--- src/rtl/ssd_pkg.sv ---
// Shared seven-segment display types and constants used by the display arbiter
// and its round-robin picker.
package ssd_pkg;

   localparam int SSD_DIGIT_W = 5;
   localparam int SSD_WORD_W  = 20;

   localparam logic [SSD_DIGIT_W-1:0] SSD_BLANK_DIGIT = 5'b10000;
   localparam logic [SSD_WORD_W-1:0]  SSD_BLANK_WORD  = 20'h84210;

   typedef enum logic [1:0] {
      IDLE   = 2'd0,
      OWN    = 2'd1,
      SWITCH = 2'd2
   } arb_state_e;

endpackage

--- src/rtl/ssd_rr_picker.sv ---
// Combinational round-robin picker: returns the first requester at or after
// start_i (wrapping modulo NUM_REQ) and whether any requester was found.
module ssd_rr_picker
   import ssd_pkg::*;
#(
   parameter int NUM_REQ = 2
) (
   input  logic [NUM_REQ-1:0] req_i,
   input  logic [1:0]         start_i,
   output logic [1:0]         win_o,
   output logic               found_o
);

   int idx;

   always_comb begin
      win_o   = 2'd0;
      found_o = 1'b0;
      idx     = 0;
      for (int k = 0; k < NUM_REQ; k++) begin
         idx = int'(start_i) + k;
         if (idx >= NUM_REQ) idx = idx - NUM_REQ;
         for (int j = 0; j < NUM_REQ; j++) begin
            if (!found_o && (j == idx) && req_i[j]) begin
               win_o   = 2'(j);
               found_o = 1'b1;
            end
         end
      end
   end

endmodule

--- src/rtl/ssd_display_arbiter.sv ---
// Round-robin arbiter sharing one 4-digit seven-segment scan driver among
// NUM_REQ requesters. Define SSD_ARB_OWNER_DP_EN to light the owner's DP.
module ssd_display_arbiter
   import ssd_pkg::*;
#(
   parameter int NUM_REQ    = 2,
   parameter int HOLD_TICKS = 10
) (
   input  logic                       CLK,
   input  logic                       RST,
   input  logic                       TICK,
   input  logic [NUM_REQ-1:0]         REQ,
   input  logic [SSD_WORD_W*NUM_REQ-1:0] DATA,
   output logic [NUM_REQ-1:0]         GNT,
   output logic [1:0]                 OWNER,
   output logic                       OWNER_VALID,
   output logic [SSD_WORD_W-1:0]      DISP_WORD
);

   localparam int HW = $clog2(HOLD_TICKS + 1);
   localparam logic [HW-1:0] HOLD_MAX = HW'(HOLD_TICKS);
   localparam logic [1:0]    LAST_IDX = 2'(NUM_REQ - 1);

`ifdef SSD_ARB_OWNER_DP_EN
   localparam bit OwnerDpEn = 1'b1;
`else
   localparam bit OwnerDpEn = 1'b0;
`endif

   arb_state_e              state_q, state_d;
   logic [1:0]              owner_q, owner_d;
   logic [1:0]              last_q, last_d;
   logic [HW-1:0]           hold_q, hold_d;
   logic [NUM_REQ-1:0]      gnt_q, gnt_d;
   logic [SSD_WORD_W-1:0]   disp_q, disp_d;

   logic [SSD_WORD_W-1:0]   words [4];
   logic [3:0]              req_ext;
   logic [1:0]              start_idx;
   logic [1:0]              win;
   logic                    found;
   logic                    own_req;
   logic                    other_req;

   // Pad to four slots so 2-bit indices never select past the end.
   for (genvar g = 0; g < 4; g++) begin : g_words
      if (g < NUM_REQ) begin : g_real
         assign words[g] = DATA[SSD_WORD_W*g +: SSD_WORD_W];
      end else begin : g_pad
         assign words[g] = SSD_BLANK_WORD;
      end
   end

   assign req_ext   = 4'(REQ);
   assign start_idx = (last_q == LAST_IDX) ? 2'd0 : last_q + 2'd1;
   assign own_req   = req_ext[owner_q];
   assign other_req = (req_ext & ~(4'b0001 << owner_q)) != 4'b0000;

   ssd_rr_picker #(
      .NUM_REQ (NUM_REQ)
   ) u_picker (
      .req_i   (REQ),
      .start_i (start_idx),
      .win_o   (win),
      .found_o (found)
   );

   function automatic logic [SSD_WORD_W-1:0] owner_word(input logic [SSD_WORD_W-1:0] w,
                                                         input logic [1:0] o);
      logic [SSD_WORD_W-1:0] mask;
      mask = OwnerDpEn ? (20'h00010 << (5 * int'(o))) : '0;
      return w & ~mask;
   endfunction

   always_comb begin
      state_d = state_q;
      owner_d = owner_q;
      last_d  = last_q;
      hold_d  = hold_q;
      gnt_d   = gnt_q;
      disp_d  = disp_q;
      unique case (state_q)
         IDLE, SWITCH: begin
            hold_d = '0;
            if (found) begin
               state_d = OWN;
               owner_d = win;
               last_d  = win;
               gnt_d   = NUM_REQ'(4'b0001 << win);
               disp_d  = owner_word(words[win], win);
            end else begin
               state_d = IDLE;
               gnt_d   = '0;
            end
         end
         OWN: begin
            disp_d = owner_word(words[owner_q], owner_q);
            // Release outranks preemption when both happen together.
            if (!own_req) begin
               state_d = IDLE;
               gnt_d   = '0;
               hold_d  = '0;
            end else if ((hold_q == HOLD_MAX) && other_req) begin
               state_d = SWITCH;
               gnt_d   = '0;
               hold_d  = '0;
            end else if (TICK && (hold_q != HOLD_MAX)) begin
               hold_d = hold_q + HW'(1);
            end
         end
         default: begin
            state_d = IDLE;
            gnt_d   = '0;
            hold_d  = '0;
         end
      endcase
   end

   always_ff @(posedge CLK) begin
      if (RST) begin
         state_q <= IDLE;
         owner_q <= 2'd0;
         last_q  <= LAST_IDX;
         hold_q  <= '0;
         gnt_q   <= '0;
         disp_q  <= SSD_BLANK_WORD;
      end else begin
         state_q <= state_d;
         owner_q <= owner_d;
         last_q  <= last_d;
         hold_q  <= hold_d;
         gnt_q   <= gnt_d;
         disp_q  <= disp_d;
      end
   end

   assign GNT         = gnt_q;
   assign OWNER       = owner_q;
   assign OWNER_VALID = (state_q == OWN);
   assign DISP_WORD   = disp_q;

endmodule

--- config.mk ---
export PLATFORM = ihp-sg13g2
export DESIGN_NAME = ssd_display_arbiter
export DESIGN_NICKNAME = d
export VERILOG_FILES = /design/src/rtl/ssd_pkg.sv /design/src/rtl/ssd_rr_picker.sv /design/src/rtl/ssd_display_arbiter.sv
export SDC_FILE = /design/constraint.sdc
export NUM_CORES = 1
export LEC_CHECK = 0
export BUFFER_PORTS_ARGS = -buffer_cell sg13g2_buf_1
export CAP_MARGIN = 20
export CORE_ASPECT_RATIO = 0.9
export CORE_MARGIN = 17
export CORE_UTILIZATION = 38
export DETAILED_ROUTE_END_ITERATION = 8
export GPL_TIMING_DRIVEN = 0
export PLACE_DENSITY = 0.63
export SYNTH_ARGS = -nofsm -noshare
export SYNTH_HDL_FRONTEND = slang
export SYNTH_SLANG_ARGS = --single-unit
--- constraint.sdc ---
create_clock -name CLK -period 1.1 [get_ports CLK]
set_clock_uncertainty 0.1 [all_clocks]
set_input_delay 0.22 -clock CLK [delete_from_list [all_inputs] [get_ports CLK]]
set_output_delay 0.22 -clock CLK [all_outputs]
set_load 0.03 [all_outputs]
; ---- After elaboration in Yosys (flattened, before gate mapping)
; Index checks and enable logic that the tools add are counted.
[word_totals]
in_bits = 45
ff_bits = 32
word_cells = 82
out_inout_bits = 25
[op_classes]
muxes = 28
n_eq_ne = 9
addsub = 5
bitwise_logic = 6
n_lt_le_gt_ge = 5
n_reduce_logical = 21
shift = 2
[ops]
columns = cell, count
row1 = $mux W20, 5
row2 = $bmux W20 S2, 2
row3 = $eq A2 B32 Y1 const A, 2
row4 = $logic_not A32 Y1, 2
row5 = $mux W32, 2
row6 = $pmux W20 S2, 1
row7 = $ge A32 B3 Y1 const B, 1
row8 = $sub A32 B3 Y32 const B, 1
row9 = $mux W2, 6
row10 = $logic_and A1 B1 Y1, 9
row11 = $mux W1, 9
row12 = $pmux W2 S2, 2
row13 = $ge A3 B3 Y1 const B, 2
row14 = $not A2 Y3, 2
row15 = $add A4 B1 Y4 const B, 1
row16 = $and A2 B4 Y4, 1
row17 = $eq A2 B1 Y1 const B, 2
row18 = $eq A4 B4 Y1 const B, 1
row19 = $ne A4 B4 Y1 const B, 1
row20 = $not A4 Y4, 1
row21 = $reduce_and A2 Y1, 2
row22 = $reduce_bool A4 Y1, 1
row23 = $reduce_or A4 Y1, 1
row24 = $shl A1 B2 Y4 const A, 1
row25 = other kinds (15), 18

; ---- Longest topological paths before layout
; Gate-level depths: netlist of run 1.
[logic_depth]
depth_word = 25
depth_mapped = 7
depth_no_buf = 5

; ---- Hierarchy
; Synthesis of run 1 repeated with hierarchy kept, for this count alone.
[hier_totals]
cells_unflattened = 167
area_unflattened_um2 = 2855.3
[by_module_without_submodules]
columns = mod, area_each_um2, cells_each, n_inst, seq_area_each_um2
row1 = ssd_display_arbiter, 2799.0, 161, 1, 1518.7
row2 = ssd_rr_picker, 56.2, 6, 1, 0.0

; ---- Worst setup path after synthesis of run 1
; OpenSTA, ideal clock, no wires.
[synth_path]
path_kind = register to register
start = register owner_q[0], in the netlist OWNER[0]
end = register disp_q[14], in the netlist DISP_WORD[14]
t_required_ps = 877
n_path_buf = 2
stages_incl_launch_ff = 6
t_arrival_ps = 849
synth_period_minus_slack_ps = 1072
slack_ps = 28
setup_time_ps = 123
path_cell_list = dfrbpq_1 buf_8 buf_2 mux2_1 o21ai_1 o21ai_1
[synth_via]
elab_chain_len = 5
[synth_lines]
columns = item, line_no
row1 = "start, declared", ssd_display_arbiter.sv:31  ; logic [1:0] owner_q, owner_d;
row2 = "start signal, assigned", ssd_display_arbiter.sv:129  ; owner_q <= owner_d;
row3 = $not A2 Y3 (implied by the code), ssd_display_arbiter.sv:97  ; disp_d = owner_word(words[owner_q], owner_q);
row4 = $bmux W20 S2, ssd_display_arbiter.sv:97
row5 = $mux W20 (implied by the code) (2 in a row), ssd_display_arbiter.sv:97
row6 = $pmux W20 S2, ssd_display_arbiter.sv:82  ; unique case (state_q)
row7 = "end signal, assigned", ssd_display_arbiter.sv:133  ; disp_q <= disp_d;
row8 = "end, declared", ssd_display_arbiter.sv:35  ; logic [SSD_WORD_W-1:0] disp_q, disp_d;
; Every way passes these cells. The select of a mux whose other input is x is not followed.
; A chain may end at the register's enable or synchronous reset.

; ---- Final worst setup path of run 1
[layout_path]
start = register state_q[1]
end = output OWNER_VALID
[layout_via]
elab_chain_len = 1
[layout_lines]
columns = item, line_no
row1 = "start, declared", ssd_display_arbiter.sv:30  ; arb_state_e state_q, state_d;
row2 = "start signal, assigned", ssd_display_arbiter.sv:128  ; state_q <= state_d;
row3 = $eq A2 B1 Y1, ssd_display_arbiter.sv:139  ; assign OWNER_VALID = (state_q == OWN);
row4 = "end, declared", ssd_display_arbiter.sv:16  ; output logic OWNER_VALID,
; Every way passes these cells.

==> parameters.txt, run 1 <==
Parameter                              Value

Status
  Run status    finished with violations
  Violations in the final reports    setup timing

Synth
  Commonest cells in the netlist    sg13g2_a21oi_1, sg13g2_mux2_1, sg13g2_nand2_1, sg13g2_dfrbpq_1, sg13g2_o21ai_1
  Leading register cell type out of synthesis    sg13g2_dfrbpq_1
  Mapped Cells    236
  Mean Syn Cell Area    15.7 sq um
  Syn Std Cell Area    3700 sq um
  Synth top area cells    sg13g2_dfrbpq_1, sg13g2_mux2_1, sg13g2_a21oi_1
  Area leader, netlist    sg13g2_dfrbpq_1
  Number of warning messages in the yosys log    1
  Sequential share of the synthesized area    0.397
  Share of Yosys cell area claimed by the top area cell type    0.397
  Most frequently used cell type in the post-synthesis netlist    sg13g2_a21oi_1
  Unique masters post-synth    24
  Count of state elements after synthesis    30

Critical path
  Sum of buffers and inverters on the critical path    5
  Cell type group with the largest total delay on the critical path    buffers and inverters
  Capturing element type of the critical path    output port
  Worst reg-to-reg setup slack    -0.09 ns
  Critical Path Most Common Cell    sg13g2_buf_16
  Largest stage delay on the critical path    0.19 ns
  Data arrival time at the worst-slack endpoint    0.88 ns
  Number of logic stages on the critical path including buffering    6
  Worst setup path class    reg -> out
  Worst path cell trace    nand2b_2 > buf_16 > inv_16 > buf_16 > buf_16 > buf_16
  R2R cell count    8
  Sort of element at the start of the critical path    flip-flop
  Critical path required time    0.78 ns
  Reg-to-Reg Start    state_q[1]$_SDFFE_PP0P_
  Critical R2R Capture    DISP_WORD[7]$_SDFFE_PP0P_
  Max FO, Critical Path    3
  Cell with the largest stage delay on the worst path    sg13g2_dfrbpq_2

STA
  Maximum clock rate    830 MHz
  Minimum clock period    1.20 ns
  Least-Margin Pin Slew    0.199 ns
  Count of final hold-check violations    0
  Final worst setup slack    -0.104 ns
  Pins over their fanout limit    0
  # setup viols final    24
  Slew headroom    0.921
  Final-report max-slew violation count    0
  Final worst path period share    1.09
  RSZ-0062 raised after global routing    true
  Minimum hold slack    0.134 ns

Floorplanning
  Initial Utilization    0.394
  Core area    9410 sq um
  Taps Inserted    0
  Std cell rows    24
  Chip width    138 um
  Die Ht    128 um
  Top-Level Pins    70
  Area enclosed by the die boundary    17600 sq um

Global route
  Largest net degree at the start of global routing    9
  GRT Residual Overflow    0
  Number of global-route vias before repair    2182
  Global-route wire length before repair    13600 um
  Initial antenna violation count    0
  GRT Overall Usage    0.0706

Power
  Power density over cell area    565 nW/um^2
  Worst IR drop on VDD    6.10 mV
  Static leakage    297 nW

Run
  Maximum capacitance violations    0

Placed design
  Sum of net half-perimeters after detailed placement    7130 um
  Dpl cell area    4530 sq um
  Placed Cells    350
  Final estimated routing congestion in global placement    0.535
  PortBufs    68

Layout
  Post-layout instance area    5180 sq um
  Share of post-route cells with drive strength above 1    0.147
  Area growth, synth to finish    40.0%
  Fill cells    542
  Area used by multi-input combinational logic    2000 sq um
  FF+latch area    1470 sq um
  Layout net count    418
  Final Instance Count excl. Fillers    373
  Antenna fix cells    0

Routing
  Total routed wirelength    9300 um
  Post-route DRC    0
  Vias per inst    5.56
  Via count    2074
  ANT nets after route    0
  First-iteration detailed-routing DRC count    136
  Pre-Repair DR Iteration Count    4
  Routed wire per std cell    24.9 um

Clock network
  CTS Root Buffer Type    sg13g2_buf_4
  Clock tree sinks    30
  TritonCTS clock tree    done
  Clock latency on the worst-skew pair    0.23 ns
  Clock transition at the registers of the reported paths    0.04 ns
  Cts bufs inserted    9
  Buffer levels on the longest clock path    2
  Number of H-tree levels    3

Worst hold path
  Cell depth of the worst min-delay path    3
  Min-delay worst type    in -> reg
  Source of the worst hold timing path    TICK
  Terminating pin of the worst hold path    hold_q[0]$_SDFFE_PP0P_
report_power, final:
part / total, W / internal, W / switching, W
registers: 0.00161 / 0.00157 / 0.0000338
clock network: 0.000587 / 0.000304 / 0.000283
logic: 0.000736 / 0.000363 / 0.000373
total: 0.00293 / 0.00224 / 0.000690
metrics by stage:
step / utilization / power, W / setup slack, ns / setup TNS (ns)
floorplan: - / 0.00202 / 0.0283 / 0
global placement: 0.468 / 0.00218 / -0.0914 / -1.67
detailed placement: 0.481 / 0.00221 / -0.804 / -14.71
CTS: 0.530 / 0.00290 / -0.220 / -4.04
global route: 0.551 / 0.00306 / -0.155 / -2.53
finish: 0.551 / 0.00293 / -0.104 / -1.28
worst max-delay path by stage:
stage / start / to / slack, ns
finish: state_q[1]$_SDFFE_PP0P_ / OWNER_VALID / -0.10
global route: state_q[1]$_SDFFE_PP0P_ / OWNER_VALID / -0.16
CTS: state_q[1]$_SDFFE_PP0P_ / OWNER_VALID / -0.22
detailed placement: state_q[0]$_SDFFE_PP0P_ / DISP_WORD[7]$_SDFFE_PP0P_ / -0.80
global placement: REQ[1] / DISP_WORD[19]$_SDFFE_PP1P_ / -0.09
floorplan: OWNER[0]$_SDFFE_PP0P_ / DISP_WORD[14]$_SDFFE_PP1P_ / 0.03
placed cells by master, fill, tap and decap left out:
cell type        netlist  routed
sg13g2_inv_1           6       8
sg13g2_and2_1          1       1
sg13g2_nor3_2          0       2
sg13g2_nand3_1         5       5
sg13g2_nor3_1          3       1
sg13g2_buf_8           3       6
sg13g2_xor2_1          3       3
sg13g2_dfrbpq_2        0       2
sg13g2_nand2_1        36      35
sg13g2_buf_2           8      13
sg13g2_o21ai_1        26      26
sg13g2_nand4_1         2       2
sg13g2_buf_1           6      81
sg13g2_a21oi_2         1       2
sg13g2_tielo           1       1
sg13g2_nor2b_1         1       1
sg13g2_nand2b_1        2       2
sg13g2_inv_16          0       1
sg13g2_mux2_1         42      42
sg13g2_dfrbpq_1       30      28
sg13g2_tiehi           1      30
sg13g2_nand2_2         0       1
sg13g2_a21o_1          2       2
sg13g2_buf_4           1      17
sg13g2_nor2_2          0       2
sg13g2_a21oi_1        43      42
sg13g2_nor2_1         10       8
sg13g2_buf_16          0       7
sg13g2_nand2b_2        2       2
worst min-delay path: stages:
cell            delay, ns
sg13g2_buf_1         0.09
sg13g2_nand3_1       0.06
sg13g2_a21oi_1       0.06
per-layer routing:
| metal | GRT usage | wire, um | share of wire | vias up |
|---|---|---|---|---|
| Metal5 | 0 | 0 | 0 | - |
| Metal4 | 0.00138 | 346 | 0.037 | 0 |
| Metal3 | 0.116 | 4170 | 0.45 | 65 |
| Metal2 | 0.174 | 4790 | 0.51 | 919 |
| Metal1 | - | - | - | 1090 |
registers in the layout, summed over array words and instances, names as in the netlist:
register,count
DISP_WORD,20
hold_q,4
GNT,2
state_q,2
OWNER,1
last_q,1
cell families (layout without fill, tap and decap cells):
logic type | Yosys count | in the layout | synth area share
other cells | 2 | 31 | 0.00392
flops | 30 | 30 | 0.397
simple gates | 62 | 62 | 0.133
mux | 42 | 42 | 0.206
compound gates | 72 | 72 | 0.180
xor+xnor | 3 | 3 | 0.0118
buf+inv | 25 | 133 | 0.0681
final cells by class:
class,instances,area share
Clock inverter,2,0.00210
Multi-Input combinational cell,179,0.385
Clock buffer,9,0.0252
Buffer,17,0.0480
Inverter,7,0.0130
Timing Repair Buffer,98,0.199
Tie cell,31,0.0434
Sequential cell,30,0.284
repair_timing:
item / 4_1_cts / 5_1_grt
setup buffers: 10 / 6
resized for setup: 33 / 36
hold buffers: 0 / 0
endpoints found under the setup margin: 29 / 29
pin swaps: 3 / 5
No activity file was read; power rests on OpenSTA's default activity.
==> run 2, diff against run 1 <==
- ABC_CLOCK_PERIOD_IN_PS: unset -> 1100
- BUFFER_PORTS_ARGS: -buffer_cell sg13g2_buf_1 -> unset
- DONT_BUFFER_PORTS: unset -> 1
- MAX_ROUTING_LAYER: unset -> Metal4
- PLACE_DENSITY: 0.63 -> 0.54
==> run 2 against run 1 <==
  * The run still ends with setup timing unresolved
  * Wire length is 2.0% higher
  * Die area stayed put
  * Cell area is 4.1% lower
  * Largest power group unchanged
==> parameters.txt, run 2 (synthesis results as in run 1) <==
Parameter                              Value

Status
  Run status    finished with violations
  Violations in the final reports    setup timing

Critical path
  Data arrival time at the worst-slack endpoint    1.14 ns
  Critical path required time    1.10 ns
  Capturing element type of the critical path    flip-flop
  Max FO, Critical Path    5
  Worst reg-to-reg setup slack    -0.04 ns
  R2R cell count    5
  Critical R2R Capture    GNT[1]$_SDFFE_PP0P_
  Reg-to-Reg Start    OWNER[0]$_SDFFE_PP0P_
  Critical path startpoint    OWNER[0]$_SDFFE_PP0P_
  Sort of element at the start of the critical path    flip-flop
  Worst setup path class    reg -> reg

Worst hold path
  Source of the worst hold timing path    TICK
  Cell depth of the worst min-delay path    2
  Min-delay worst type    in -> reg
  Terminating pin of the worst hold path    hold_q[0]$_SDFFE_PP0P_

Placed design
  Placed Cells    282
  Final estimated routing congestion in global placement    0.638
  Sum of net half-perimeters after detailed placement    6950 um
  PortBufs    0

Layout
  Area used by multi-input combinational logic    2030 sq um
  Commonest cells after routing, fill and taps aside    sg13g2_mux2_1, sg13g2_nand2_1, sg13g2_a21oi_1
  Layout net count    362
  Area growth, synth to finish    34.3%
  FF+latch area    1480 sq um
  Flip-flop count of the largest register after layout    20
  Antenna fix cells    0
  Leading cell type in the layout, fill and taps excluded    sg13g2_mux2_1
  Fill cells    539
  Final Instance Count excl. Fillers    317
  Share of post-route cells with drive strength above 1    0.211

Power
  Clock network fraction of design power    0.200
  Reported net switching power    0.000667 W
  Static leakage    314 nW
  Power density over cell area    586 nW/um^2
  Sequential group share of total power    0.582
  Design internal power    0.00225 W
  Worst IR drop on VDD    9.45 mV
  Comb pwr share    0.218
  Sw frac    0.229

Floorplanning
  Chip width    138 um
  Initial Utilization    0.394
  Taps Inserted    0
  Die Ht    128 um
  Top-Level Pins    70
  Std cell rows    24
  Core area    9410 sq um
  Area enclosed by the die boundary    17600 sq um

Routing
  Routed wire per std cell    29.9 um
  First-iteration detailed-routing DRC count    93
  Post-route DRC    0
  Via count    1895
  Pre-Repair DR Iteration Count    4
  Total routed wirelength    9480 um
  Metal4 WL post-DR    294 um
  ANT nets after route    0
  Metal2 layer wirelength in the final routing    5030 um
  Vias per inst    5.98
  Metal3 routed wirelength    4160 um

STA
  # setup viols final    21
  Final worst path period share    1.03
  Maximum clock rate    879 MHz
  Post-route setup TNS    -0.373 ns
  Final-report max-slew violation count    0
  Pins over their fanout limit    0
  Least-Margin Pin Slew    0.260 ns
  Count of final hold-check violations    0
  Slew headroom    0.896
  Final worst setup slack    -0.0374 ns
  RSZ-0062 raised after global routing    true
  Minimum clock period    1.14 ns

Clock network
  Cts bufs inserted    9
  Number of H-tree levels    3
  Clock transition at the registers of the reported paths    0.04 ns
  CTS Root Buffer Type    sg13g2_buf_4
  Buffer levels on the longest clock path    2
  Clock tree sinks    30
  TritonCTS clock tree    done
  Clock latency on the worst-skew pair    0.22 ns

Run
  Maximum capacitance violations    0

Global route
  Global-route wire length before repair    13800 um
  Number of global-route vias before repair    1974
  GRT Residual Overflow    0
  Initial antenna violation count    0
  Largest net degree at the start of global routing    9
  GRT Overall Usage    0.104
run 2: area by class of cell:
cell class                      count  area share
Clock inverter                      2     0.00219
Multi-Input combinational cell    179       0.409
Clock buffer                        9      0.0263
Timing Repair Buffer               42       0.140
Sequential cell                    30       0.297
Tie cell                           31      0.0453
Inverter                            7      0.0102
Buffer                             17      0.0708
run 2: stage by stage:
stage / area [sq um] / hold WS (ns) / power [W] / util / worst slack (ns)
final: 4970 / 0.0400 / 0.00291 / 0.529 / -0.0374
after global routing: 4970 / 0.0211 / 0.00306 / 0.529 / -0.117
after CTS: 4760 / 0.0265 / 0.00289 / 0.507 / -0.203
after detailed placement: 4040 / 0.221 / 0.00213 / 0.429 / -0.938
after global placement: 3910 / 0.211 / 0.00210 / 0.416 / -0.0805
after floorplan: 3910 / 0.184 / 0.00202 / - / 0.0283
run 2: per-layer routing:
layer / global-route usage / part of all wire
Metal5: - / 0
Metal2: 0.176 / 0.53
Metal4: 0.00440 / 0.031
Metal3: 0.124 / 0.44
run 2: worst max path at each step:
stage                                  to  slack (ns)  depth (start not counted)
4_1_cts                       OWNER_VALID       -0.20                          8
5_1_grt               GNT[1]$_SDFFE_PP0P_       -0.12                          5
3_3_place_gp    DISP_WORD[1]$_SDFFE_PP0P_       -0.08                          5
2_1_floorplan  DISP_WORD[14]$_SDFFE_PP1P_        0.03                          5
6_report              GNT[1]$_SDFFE_PP0P_       -0.04                          5
3_5_place_dp    DISP_WORD[8]$_SDFFE_PP0P_       -0.94                         11
run 2: critical path, stage by stage (launching register included):
cell and delay (ns):
sg13g2_dfrbpq_2 0.23, sg13g2_buf_8 0.10, sg13g2_mux2_1 0.14, sg13g2_nand4_1 0.25
sg13g2_nand3_1 0.11, sg13g2_a21oi_1 0.08
run 2: repair_timing:
action	4_1_cts	5_1_grt
hold buffers	1	0
setup endpoints to repair	29	29
hold endpoints to repair	1	0
resized for setup	63	35
setup buffers	18	10
pin swaps	5	9
run 2: power groups by stage:
stage / registers [W] / logic (W) / clock network, W
6_report: 0.00170 / 0.000635 / 0.000582
5_1_grt: 0.00171 / 0.000687 / 0.000666
4_1_cts: 0.00170 / 0.000588 / 0.000599
3_5_place_dp: 0.00172 / 0.000419 / 0
3_3_place_gp: 0.00171 / 0.000388 / 0
2_1_floorplan: 0.00169 / 0.000327 / 0
==> run 3, diff against run 2 <==
--- a/config.mk
+++ b/config.mk
@@ -6,5 +6,5 @@
 export NUM_CORES = 1
 export LEC_CHECK = 0
-export ABC_CLOCK_PERIOD_IN_PS = 1100
+export ABC_CLOCK_PERIOD_IN_PS = 1000
 export CAP_MARGIN = 20
 export CORE_ASPECT_RATIO = 0.9
@@ -15,5 +15,5 @@
 export GPL_TIMING_DRIVEN = 0
 export MAX_ROUTING_LAYER = Metal4
-export PLACE_DENSITY = 0.54
+export PLACE_DENSITY = 0.56
 export SYNTH_ARGS = -nofsm -noshare
 export SYNTH_HDL_FRONTEND = slang
==> constraint.sdc (replaced) <==
create_clock -name CLK -period 1 [get_ports CLK]
set_clock_uncertainty 0.1 [all_clocks]
set_input_delay 0.05 -clock CLK [delete_from_list [all_inputs] [get_ports CLK]]
set_output_delay 0.05 -clock CLK [all_outputs]
set_load 0.03 [all_outputs]
==> run 3 against run 2 <==
  * The run still ends with setup timing unresolved
  * Utilization is 7.2 points higher
  * Global-route usage is 0.60 points higher
  * Die area stayed put
  * Combinational power is 28% higher
  * Critical path depth is 4 higher
  * Wire length is 1.8% higher
  * Hold slack better by 0.014 ns
  * Cell count is 12% higher
  * Register-to-register slack worse by 0.11 ns
  * Worst setup slack worse by 0.11 ns
  * Critical path type unchanged
  * Largest power group unchanged
  * Highest routed layer unchanged
==> parameters.txt, run 3 (synthesis results as in run 1) <==
Parameter                              Value

Worst hold path
  Min-delay worst type    in -> reg
  Source of the worst hold timing path    REQ[1]
  Cell depth of the worst min-delay path    4
  Terminating pin of the worst hold path    hold_q[1]$_SDFFE_PP0P_

Floorplanning
  Taps Inserted    0
  Area enclosed by the die boundary    17600 sq um
  Initial Utilization    0.394
  Core area    9410 sq um
  Top-Level Pins    70
  Std cell rows    24
  Chip width    138 um
  Die Ht    128 um

Clock network
  Clock latency on the worst-skew pair    0.23 ns
  TritonCTS clock tree    done
  Cts bufs inserted    9
  Clock tree sinks    30
  Clock transition at the registers of the reported paths    0.04 ns
  Number of H-tree levels    3
  Buffer levels on the longest clock path    2
  CTS Root Buffer Type    sg13g2_buf_4

Routing
  Pre-Repair DR Iteration Count    4
  Via count    1999
  First-iteration detailed-routing DRC count    73
  Vias per inst    5.63
  Metal2 layer wirelength in the final routing    5170 um
  ANT nets after route    0
  Top routing layer used    Metal4
  Routed wire per std cell    27.2 um
  Post-route DRC    0
  Metal3 routed wirelength    4370 um
  Metal4 WL post-DR    114 um
  Total routed wirelength    9650 um

Critical path
  Max FO, Critical Path    8
  Critical R2R Capture    DISP_WORD[7]$_SDFFE_PP0P_
  Worst reg-to-reg setup slack    -0.15 ns
  Reg-to-Reg Start    state_q[1]$_SDFFE_PP0P_
  Critical path required time    1.00 ns
  Cell with the largest stage delay on the worst path    sg13g2_dfrbpq_2
  Sort of element at the start of the critical path    flip-flop
  R2R cell count    9
  Critical Path Most Common Cell    sg13g2_buf_16
  Data arrival time at the worst-slack endpoint    1.15 ns
  Worst setup path class    reg -> reg
  Capturing element type of the critical path    flip-flop
  Worst path cell trace    nand2b_2 > buf_16 > buf_1 > buf_8 > buf_16 > buf_16 > nand2_1 > mux2_1 > a21oi_2
  Largest stage delay on the critical path    0.18 ns

Layout
  Fill cells    489
  Leading cell type in the layout, fill and taps excluded    sg13g2_dlygate4sd3_1
  Post-route core utilization    0.600
  Commonest cells after routing, fill and taps aside    sg13g2_dlygate4sd3_1, sg13g2_mux2_1, sg13g2_nand2_1
  Antenna fix cells    0
  Share of post-route cells with drive strength above 1    0.203
  Area growth, synth to finish    52.5%
  Flip-flop count of the largest register after layout    20
  Layout net count    400
  Post-layout instance area    5650 sq um

STA
  Final worst path period share    1.15
  Post-route setup TNS    -3.06 ns
  Minimum clock period    1.15 ns
  Pins over their fanout limit    0
  RSZ-0062 raised after global routing    true
  Count of final hold-check violations    0
  Final worst setup slack    -0.150 ns
  # setup viols final    28
  Final-report max-slew violation count    0
  Maximum clock rate    870 MHz
  Slew headroom    0.926
  Least-Margin Pin Slew    0.187 ns

Power
  Power density over cell area    585 nW/um^2
  Power, Total    0.00330 W
  Worst IR drop on VDD    6.35 mV
  Static leakage    288 nW

Placed design
  Dpl cell area    4040 sq um
  Final estimated routing congestion in global placement    0.656
  Sum of net half-perimeters after detailed placement    6720 um
  PortBufs    0

Run
  Maximum capacitance violations    0

Global route
  Largest net degree at the start of global routing    9
  GRT Overall Usage    0.110
  GRT Residual Overflow    0
  Global-route wire length before repair    15000 um
  Initial antenna violation count    0
  Number of global-route vias before repair    2169

Status
  Violations in the final reports    setup timing
  Run status    finished with violations
[run 3: cell count changes in the layout (fill, tap and decap cells not counted)]
cell                  before  now
sg13g2_dlygate4sd3_1       1   45
sg13g2_buf_8              19    8
sg13g2_buf_1              20   15
sg13g2_buf_4              11   15
sg13g2_a21oi_1            34   31
sg13g2_a21oi_2            10   13
sg13g2_buf_16              7   10
sg13g2_buf_2              10   13
sg13g2_nand2_1            35   33
sg13g2_nand2_2             1    3
sg13g2_nor3_1              2    1
sg13g2_nor3_2              1    2
[run 3: worst max-delay path by stage]
| stage | end | startpoint | depth (start not counted) |
|---|---|---|---|
| 6_report | DISP_WORD[7]$_SDFFE_PP0P_ | state_q[1]$_SDFFE_PP0P_ | 9 |
| 3_5_place_dp | DISP_WORD[17]$_SDFFE_PP0P_ | state_q[0]$_SDFFE_PP0P_ | 11 |
| 2_1_floorplan | GNT[0]$_SDFFE_PP0P_ | OWNER[0]$_SDFFE_PP0P_ | 5 |
| 4_1_cts | OWNER_VALID | state_q[1]$_SDFFE_PP0P_ | 8 |
| 5_1_grt | OWNER_VALID | state_q[1]$_SDFFE_PP0P_ | 8 |
| 3_3_place_gp | DISP_WORD[7]$_SDFFE_PP0P_ | state_q[0]$_SDFFE_PP0P_ | 5 |
[run 3: routing by layer]
metal | global-route usage | up-vias
Metal1 | - | 1055
Metal2 | 0.194 | 911
Metal3 | 0.129 | 33
Metal4 | 0 | 0
Metal5 | - | -
[run 3: final cells by class]
| class | count | area [sq um] | share of cell area |
|---|---|---|---|
| Clock inverter | 2 | 10.9 | 0.00193 |
| Inverter | 7 | 50.8 | 0.00900 |
| Sequential cell | 30 | 1480 | 0.261 |
| Tie cell | 31 | 225 | 0.0398 |
| Timing Repair Buffer | 80 | 1410 | 0.249 |
| Multi-Input combinational cell | 179 | 2060 | 0.365 |
| Buffer | 17 | 285 | 0.0504 |
| Clock buffer | 9 | 131 | 0.0231 |
[run 3: critical path: cells and delay by family, from the launching register on]
kind,cells,cell delay (ns)
buffers and inverters,5,0.38
DFF,1,0.18
and+or+nand+nor,2,0.16
muxes,1,0.13
AOI/OAI and AO/OA,1,0.08
[run 3: through the flow]
stage | worst slack (ns) | hold WS, ns | cells
2_1_floorplan | 0.0134 | 0.0601 | 265
4_1_cts | -0.164 | 0.0373 | 352
3_5_place_dp | -1.02 | 0.0786 | 282
6_report | -0.150 | 0.0537 | 355
3_3_place_gp | -0.107 | 0.0773 | 265
5_1_grt | -0.210 | 0.0468 | 355
[run 3: report_power, final]
group          internal, W  total [W]  switching [W]
sequential         0.00173    0.00187       0.000135
clock             0.000334   0.000626       0.000291
combinational     0.000487   0.000811       0.000324
[run 3: timing repair]
action,in CTS,in global routing
hold endpoints to repair,26,0
setup buffers,15,6
endpoints found under the setup margin,29,29
hold buffers,45,0
gates resized for setup,67,24
pin swaps,5,5
